File: config.mk
export PLATFORM = ihp-sg13g2
export DESIGN_NAME = bcd_conv_arbiter
export DESIGN_NICKNAME = d
export VERILOG_FILES = /design/src/rtl/bcd_conv_arbiter.sv
export SDC_FILE = /design/constraint.sdc
export NUM_CORES = 1
export LEC_CHECK = 0
export BUFFER_PORTS_ARGS = -buffer_cell sg13g2_buf_2
export CAP_MARGIN = 25
export CORE_MARGIN = 24
export CORE_UTILIZATION = 60
export DETAILED_ROUTE_END_ITERATION = 7
export PLACE_DENSITY = 0.93
export SYNTH_ARGS = -nofsm -noshare
export SYNTH_HDL_FRONTEND = slang
export SYNTH_SLANG_ARGS = --single-unit
File: constraint.sdc
create_clock -name clk -period 1.45 [get_ports clk]
set_input_delay 0.145 -clock clk [delete_from_list [all_inputs] [get_ports clk]]
set_output_delay 0.145 -clock clk [all_outputs]
set_load 0.03 [all_outputs]
File: src/rtl/bcd_conv_arbiter.sv
// bcd_conv_arbiter
//   Two requesters share one serial double-dabble binary-to-BCD converter.
//   A round-robin arbiter grants one requester from IDLE and latches its
//   8-bit operand. SHIFT then runs eight add-3/shift steps, and DONE pulses
//   ack to the served requester for one cycle. Each conversion takes
//   10 cycles from grant to the next possible grant.
//
// Optional feature (macro BCD_CLAMP99_EN):
//   When this macro is defined, results above 99 load 0/9/9 and raise
//   overflow. When it is undefined, the three-digit result is always exact
//   and overflow is tied low.
//
// Ports
//   clk        : clock; all state changes on the rising edge
//   reset      : synchronous, active-high
//   req[1:0]   : level requests, bit i = requester i
//   data0/1    : 8-bit binary operands of requester 0 / 1
//   ack[1:0]   : one-cycle completion pulse to the served requester
//   busy       : high in SHIFT and DONE
//   res_owner  : requester whose result is on the digit outputs
//   dig_hund/dig_tens/dig_ones : BCD result digits
//   overflow   : clamp indicator (always 0 unless BCD_CLAMP99_EN)
module bcd_conv_arbiter (
  input  logic       clk,
  input  logic       reset,
  input  logic [1:0] req,
  input  logic [7:0] data0,
  input  logic [7:0] data1,
  output logic [1:0] ack,
  output logic       busy,
  output logic       res_owner,
  output logic [3:0] dig_hund,
  output logic [3:0] dig_tens,
  output logic [3:0] dig_ones,
  output logic       overflow
);

  typedef enum logic [1:0] {
    IDLE  = 2'd0,
    SHIFT = 2'd1,
    DONE  = 2'd2
  } state_t;

  state_t      state_r, state_s;
  logic        owner_r;        // requester currently being converted
  logic        last_r;         // requester served most recently
  logic [7:0]  op_r;           // operand shift register
  logic [11:0] bcd_r;          // BCD accumulator: hundreds/tens/ones
  logic [3:0]  cnt_r;          // completed shift steps
  logic        grant_s;
  logic        grant_owner_s;
  logic        last_shift_s;
  logic [11:0] bcd_adj_s;
  logic [11:0] bcd_shift_s;
  logic [7:0]  op_shift_s;

  logic [1:0]  ack_r;
  logic        busy_r;
  logic        res_owner_r;
  logic [3:0]  dig_hund_r, dig_tens_r, dig_ones_r;

  // Double-dabble correction: add 3 to a nibble of 5 or more before shifting.
  function automatic logic [3:0] dabble(input logic [3:0] nib);
    if (nib >= 4'd5) begin
      return nib + 4'd3;
    end else begin
      return nib;
    end
  endfunction

  // Next-state logic, round-robin grant, and last-shift detection.
  always_comb begin
    state_s       = state_r;
    grant_s       = 1'b0;
    grant_owner_s = 1'b0;
    last_shift_s  = 1'b0;
    case (state_r)
      IDLE: begin
        if (req != 2'b00) begin
          grant_s = 1'b1;
          state_s = SHIFT;
          // With both requests high, serve the requester not served last.
          if (req == 2'b11) begin
            grant_owner_s = ~last_r;
          end else begin
            grant_owner_s = req[1];
          end
        end else begin
          state_s = IDLE;
        end
      end
      SHIFT: begin
        if (cnt_r == 4'd7) begin
          last_shift_s = 1'b1;
          state_s      = DONE;
        end else begin
          state_s = SHIFT;
        end
      end
      DONE:    state_s = IDLE;
      default: state_s = IDLE;
    endcase
  end

  // One double-dabble step; the hundreds nibble never exceeds 2, so it needs no correction.
  always_comb begin
    bcd_adj_s = {bcd_r[11:8], dabble(bcd_r[7:4]), dabble(bcd_r[3:0])};
    {bcd_shift_s, op_shift_s} = {bcd_adj_s, op_r} << 5'd1;
  end

  // State register.
  always_ff @(posedge clk) begin
    if (reset) begin
      state_r <= IDLE;
    end else begin
      state_r <= state_s;
    end
  end

  // Converter datapath: latch at grant, then shift during SHIFT.
  always_ff @(posedge clk) begin
    if (reset) begin
      owner_r <= 1'b0;
      last_r  <= 1'b1;   // requester 0 wins the first tie after reset
      op_r    <= 8'd0;
      bcd_r   <= 12'd0;
      cnt_r   <= 4'd0;
    end else if (grant_s) begin
      owner_r <= grant_owner_s;
      last_r  <= grant_owner_s;
      op_r    <= grant_owner_s ? data1 : data0;
      bcd_r   <= 12'd0;
      cnt_r   <= 4'd0;
    end else if (state_r == SHIFT) begin
      bcd_r   <= bcd_shift_s;
      op_r    <= op_shift_s;
      cnt_r   <= cnt_r + 4'd1;
    end else begin
      bcd_r   <= bcd_r;
      op_r    <= op_r;
      cnt_r   <= cnt_r;
    end
  end

  // Handshake outputs: ack is high only in DONE; busy spans grant through DONE.
  always_ff @(posedge clk) begin
    if (reset) begin
      ack_r  <= 2'b00;
      busy_r <= 1'b0;
    end else begin
      ack_r <= 2'b00;
      if (last_shift_s) begin
        ack_r <= owner_r ? 2'b10 : 2'b01;
      end else begin
        ack_r <= 2'b00;
      end
      if (grant_s) begin
        busy_r <= 1'b1;
      end else if (state_r == DONE) begin
        busy_r <= 1'b0;
      end else begin
        busy_r <= busy_r;
      end
    end
  end

`ifdef BCD_CLAMP99_EN
  logic overflow_r;

  // Result registers with two-digit clamping; loaded only on the final shift.
  always_ff @(posedge clk) begin
    if (reset) begin
      res_owner_r <= 1'b0;
      dig_hund_r  <= 4'd0;
      dig_tens_r  <= 4'd0;
      dig_ones_r  <= 4'd0;
      overflow_r  <= 1'b0;
    end else if (last_shift_s) begin
      res_owner_r <= owner_r;
      if (bcd_shift_s[11:8] != 4'd0) begin
        dig_hund_r <= 4'd0;
        dig_tens_r <= 4'd9;
        dig_ones_r <= 4'd9;
        overflow_r <= 1'b1;
      end else begin
        dig_hund_r <= 4'd0;
        dig_tens_r <= bcd_shift_s[7:4];
        dig_ones_r <= bcd_shift_s[3:0];
        overflow_r <= 1'b0;
      end
    end else begin
      overflow_r <= overflow_r;
    end
  end

  assign overflow = overflow_r;
`else
  // Result registers holding the exact three-digit result; loaded only on the final shift.
  always_ff @(posedge clk) begin
    if (reset) begin
      res_owner_r <= 1'b0;
      dig_hund_r  <= 4'd0;
      dig_tens_r  <= 4'd0;
      dig_ones_r  <= 4'd0;
    end else if (last_shift_s) begin
      res_owner_r <= owner_r;
      dig_hund_r  <= bcd_shift_s[11:8];
      dig_tens_r  <= bcd_shift_s[7:4];
      dig_ones_r  <= bcd_shift_s[3:0];
    end else begin
      res_owner_r <= res_owner_r;
    end
  end

  assign overflow = 1'b0;
`endif

  assign ack       = ack_r;
  assign busy      = busy_r;
  assign res_owner = res_owner_r;
  assign dig_hund  = dig_hund_r;
  assign dig_tens  = dig_tens_r;
  assign dig_ones  = dig_ones_r;

endmodule
# Yosys cells after proc, flatten, opt, wreduce, memory -nomap -nowiden
# Index checks and enable logic that the tools add are counted.
[word_totals]
reg_bits = 43
wordCells = 47
input_bits = 20
out_inout_bits = 17
[classes]
n_lt_le_gt_ge = 2
muxes = 18
n_eq_ne = 4
add_sub_neg = 3
bitwise = 2
n_reduce_logical = 6
[op_table]
columns = ["cell", "n"]
rows = [
  ["2-to-1 mux 8 bit", 3],
  ["2-to-1 mux 1 bit", 10],
  ["adder 4 x 2 -> 4 bit (second input constant)", 2],
  [">= comparator 4 x 3 -> 1 bit (second input constant)", 2],
  ["2-to-1 mux 4 bit", 2],
  ["nonzero test 2 bit", 3],
  ["adder 4 x 1 -> 4 bit (second input constant)", 1],
  ["equality test 2 bit (second input constant)", 2],
  ["equality test 4 x 3 -> 1 bit (second input constant)", 1],
  ["2-to-1 mux 2 bit", 2],
  ["one-hot mux 2 bit (2 select lines)", 1],
  ["OR reduction 2 bit", 2],
  ["equality test 2 x 1 -> 1 bit (second input constant)", 1],
  ["zero test 2 bit", 1],
  ["NOT 1 bit", 2],
]

# Longest topological paths before layout
[depth]
word_depth = 6
mapped_depth = 7
ltp_nobuf = 4

# Least setup slack after synthesis
# OpenSTA, ideal clock, no wires.
[synth_path]
path_kind = "register to register"
from = "reg state_r[0]"
to = "reg dig_tens_r[3], in the netlist dig_tens[3]"
setup_ps = 138
n_path_buf = 3
slack_ps = 452
stages_incl_launch_ff = 7
t_arrival_ps = 859
t_required_ps = 1312
synth_period_minus_slack_ps = 998
cell_sequence = "dfrbpq_1 > buf_8 > nor2b_2 > nand4_1 > buf_4 > buf_4 > a221oi_1"
[synth_via]
elab_chain_len = 2
[synth_rtl]
columns = ["item", "line", "rtl"]
rows = [
  ["start: declaration", "44", "state_t state_r, state_s;"],
  ["start signal: assignment", "116", "state_r <= state_s;"],
  ["equality test 2 x 1 -> 1 bit", "77", "case (state_r)"],
  ["2-to-1 mux 1 bit", "77", ""],
  ["end signal: assignment", "208", "dig_tens_r <= bcd_shift_s[7:4];"],
  ["end: declaration", "60", "logic [3:0] dig_hund_r, dig_tens_r, dig_ones_r;"],
]
# Every way passes these cells.
# A chain may end at the register's enable or synchronous reset.

# Worst setup path in the final report
[layout_path]
from = "reg state_r[0]"
to = "reg op_r[6]"
[layout_via]
elab_chain_len = 4
word_cells_on_any_way = 7
cone_classes = "eq/ne: 1; mux: 4; reduce/logical: 2"
[layout_rtl]
columns = ["item", "line", "rtl"]
rows = [
  ["zero test 2 bit", "77", ""],
  ["2-to-1 mux 1 bit", "77", ""],
  ["2-to-1 mux 8 bit", "131", "op_r <= grant_owner_s ? data1 : data0;"],
  ["2-to-1 mux 8 bit", "128", "end else if (grant_s) begin"],
  ["end signal: assignment", "131", ""],
  ["end signal: assignment", "136", "op_r <= op_shift_s;"],
  ["end signal: assignment", "140", "op_r <= op_r;"],
  ["end: declaration", "47", "logic [7:0] op_r;"],
]
# Several ways; a longest one is shown, not always the timed one.

==> out/results.txt <==
post-CTS setup buffers - 0
Psw - 0.381 mW
cell taking the most area after synthesis - dfrbpq_1
P_int - 1.93 mW
Clk pin slew, worst setup/hold paths - 0.05 ns
sequential group share of total power - 0.718
Crit. End Element - flop
Max Root-Sink Buffers - 2
Final ANT Viol Nets - 0
clock sinks - 43
Layout Skew - 0.00739 ns
Top delay family on crit path - simple AND/OR/NAND/NOR gates
Nets - 341
endpoints failing hold - 0
Max Cap Viol - 0
Min Clock Period, post-route - 1.15 ns
Finished Layout Cells - 324
pwr dens - 503 nW/um^2
die area - 16400 um^2
core area - 6060 um^2
WL/cell - 21.1 um
Synth top area share - 0.546
period utilisation layout - 0.793
Worst Hold Class - in2reg
Die Wd - 128 um
Critical R2R Capture - op_r[6]
Leakage - 116 nW
mapped cell area - 3860 um^2
Synth cell types - 28
endpoints failing setup - 0
count of buffers from port buffering - 35
Post-CTS Resized - 0
R2R Path Start - state_r[0]
crit-path max FO - 8
Max-slew headroom - 0.866
via count - 1803
Comb pwr share - 0.062
Sum Neg Setup Slack - 0 ns
HPWL after DPL - 5.31 mm
Die H - 128 um
WHS Endpoint - op_r[0]
placed cells - 310
kind of critical path - reg2reg
Slowest-stage cell, CP - and3_1
Antenna diodes - 0
pre-CTS WS - 0.329 ns
count leader, synth - dfrbpq_1
PnR worst setup slack - 0.301 ns
RD Place Congestion - 0.470
Max IR drop VDD - 5.03 mV
R2R depth - 5
switch share - 0.165
initial antenna violation count - 0
Synth Area per Inst - 16.6 um^2
flop2flop setup slack - 0.30 ns
Worst Tran Pin Value - 0.337 ns
fin. max-slew vios - 0
cts hold-fix bufs - 0
gr ovfl total - 0
hold_ws - 0.0745 ns
Placed Area - 4440 um^2
CTS tree - built
crit path DAT - 1.23 ns
1st-pass router iterations - 4
I/O Pins - 37
Synth Register Bits - 43
main area contributors after synthesis - dfrbpq_1, a221oi_1, nor2_1, nand2_1, nor3_1
Top cell by count, worst path - a221oi_1
Crit path largest cell delay - 0.26 ns
Initial Util - 0.637
CP required - 1.53 ns
Main synth FF type - dfrbpq_1
pin count of the biggest net entering global routing - 9
Area Overhead vs Synth - 19.1%
final wirelength - 6.84 mm
Mapped Cells - 233
Clk pwr share - 0.220
outcome - complete, no violations
# Taps - 0
final instance area - 4600 um^2
DRC - 0
critical-path cell list - buf_1, nor2_1, and3_1, a221oi_1, a221oi_1
vias per cell - 5.56
register area share after synthesis - 0.546
first-pass GRT wire length - 10.8 mm
# rows - 20
Peak Freq - 870 MHz
Buf+Inv Stages, Crit Path - 1
share of post-route cells with drive strength above 1 - 0.142
RSZ-0062 raised after global routing - false
number of global-route vias before repair - 1827
DR iter-0 viols - 123
top cells by count, synth - dfrbpq_1, nor2_1, nand2_1
Hold Path Origin - reset
total CTS buffers - 9
worst-skew pair later-pin latency - 0.23 ns
Root Buffer - buf_4
max-fanout violation count - 0
H-tree depth - 3
Ys Warns - 1
hold path cells - 2
crit start category - flop
all-layer global routing usage - 0.0591
[logic make-up (layout without fill, tap and decap cells)]
family,after synthesis,in the layout,share of synthesized area
buffers and inverters,31,80,0.0625
and+or+nand+nor,106,106,0.231
DFF,43,43,0.546
xor gates and xnor gates,5,5,0.0188
other,2,44,0.00376
AOI/OAI and AO/OA,46,46,0.139
[how the worst max path moves through the flow]
stage                        to  cells after the start        from  slack, ns
floorplan           dig_tens[3]                      6  state_r[0]       0.45
global placement       bcd_r[5]                      6  state_r[0]       0.38
detailed placement      op_r[6]                      5  state_r[0]       0.33
CTS                     op_r[6]                      5  state_r[0]       0.31
global route           bcd_r[2]                      6  state_r[0]       0.20
finish                  op_r[6]                      5  state_r[0]       0.30
[registers in the layout, indices dropped and copies added (netlist names), 2 cells and up]
name      flops
state_r       2
bcd_r        11
dig_tens      4
ack           2
cnt_r         4
dig_hund      4
dig_ones      4
op_r          8
[layout by cell type (no fill, tap or decap), drive strengths merged]
cell,Yosys,routed
inv,14,19
and2,2,2
o21ai,8,8
a21oi,15,15
buf,17,61
nand3b,2,2
nor3,18,18
tiehi,1,43
nor4,1,1
xor2,1,1
or2,4,4
and3,2,2
nand2,31,31
nand4,1,1
nand2b,3,3
a22oi,2,2
and4,2,2
xnor2,4,4
nand3,3,3
a221oi,21,21
tielo,1,1
nor2b,5,5
nor2,32,32
dfrbpq,43,43
[per-layer routing]
metal	GRT usage	share of wire	vias up	wire length, um
Metal5	0	0	-	0
Metal4	0	0.031	0	212
Metal3	0.0870	0.40	51	2710
Metal2	0.158	0.57	779	3920
Metal1	-	-	973	-
[layout make-up]
cell class	instances	area, um^2
clock buffer	9	131
clock inverter	5	27.2
fill	260	1460
inverter	14	76.2
multi-input combinational	157	1500
sequential	43	2110
tie	44	319
timing repair buffer	52	441
[power by group through the flow]
stage | logic (mW) | clock network [mW] | registers (mW)
4_1_cts | 0.139 | 0.518 | 1.66
6_report | 0.143 | 0.509 | 1.66
3_3_place_gp | 0.134 | 0 | 1.68
3_5_place_dp | 0.137 | 0 | 1.68
2_1_floorplan | 0.101 | 0 | 1.68
5_1_grt | 0.161 | 0.559 | 1.66
[through the flow]
stage / utilization / total power, mW
after floorplan: - / 1.78
after global placement: 0.733 / 1.81
after detailed placement: 0.733 / 1.82
after CTS: 0.759 / 2.32
after global routing: 0.759 / 2.38
final: 0.759 / 2.31
(Power assumes the default switching activity.)
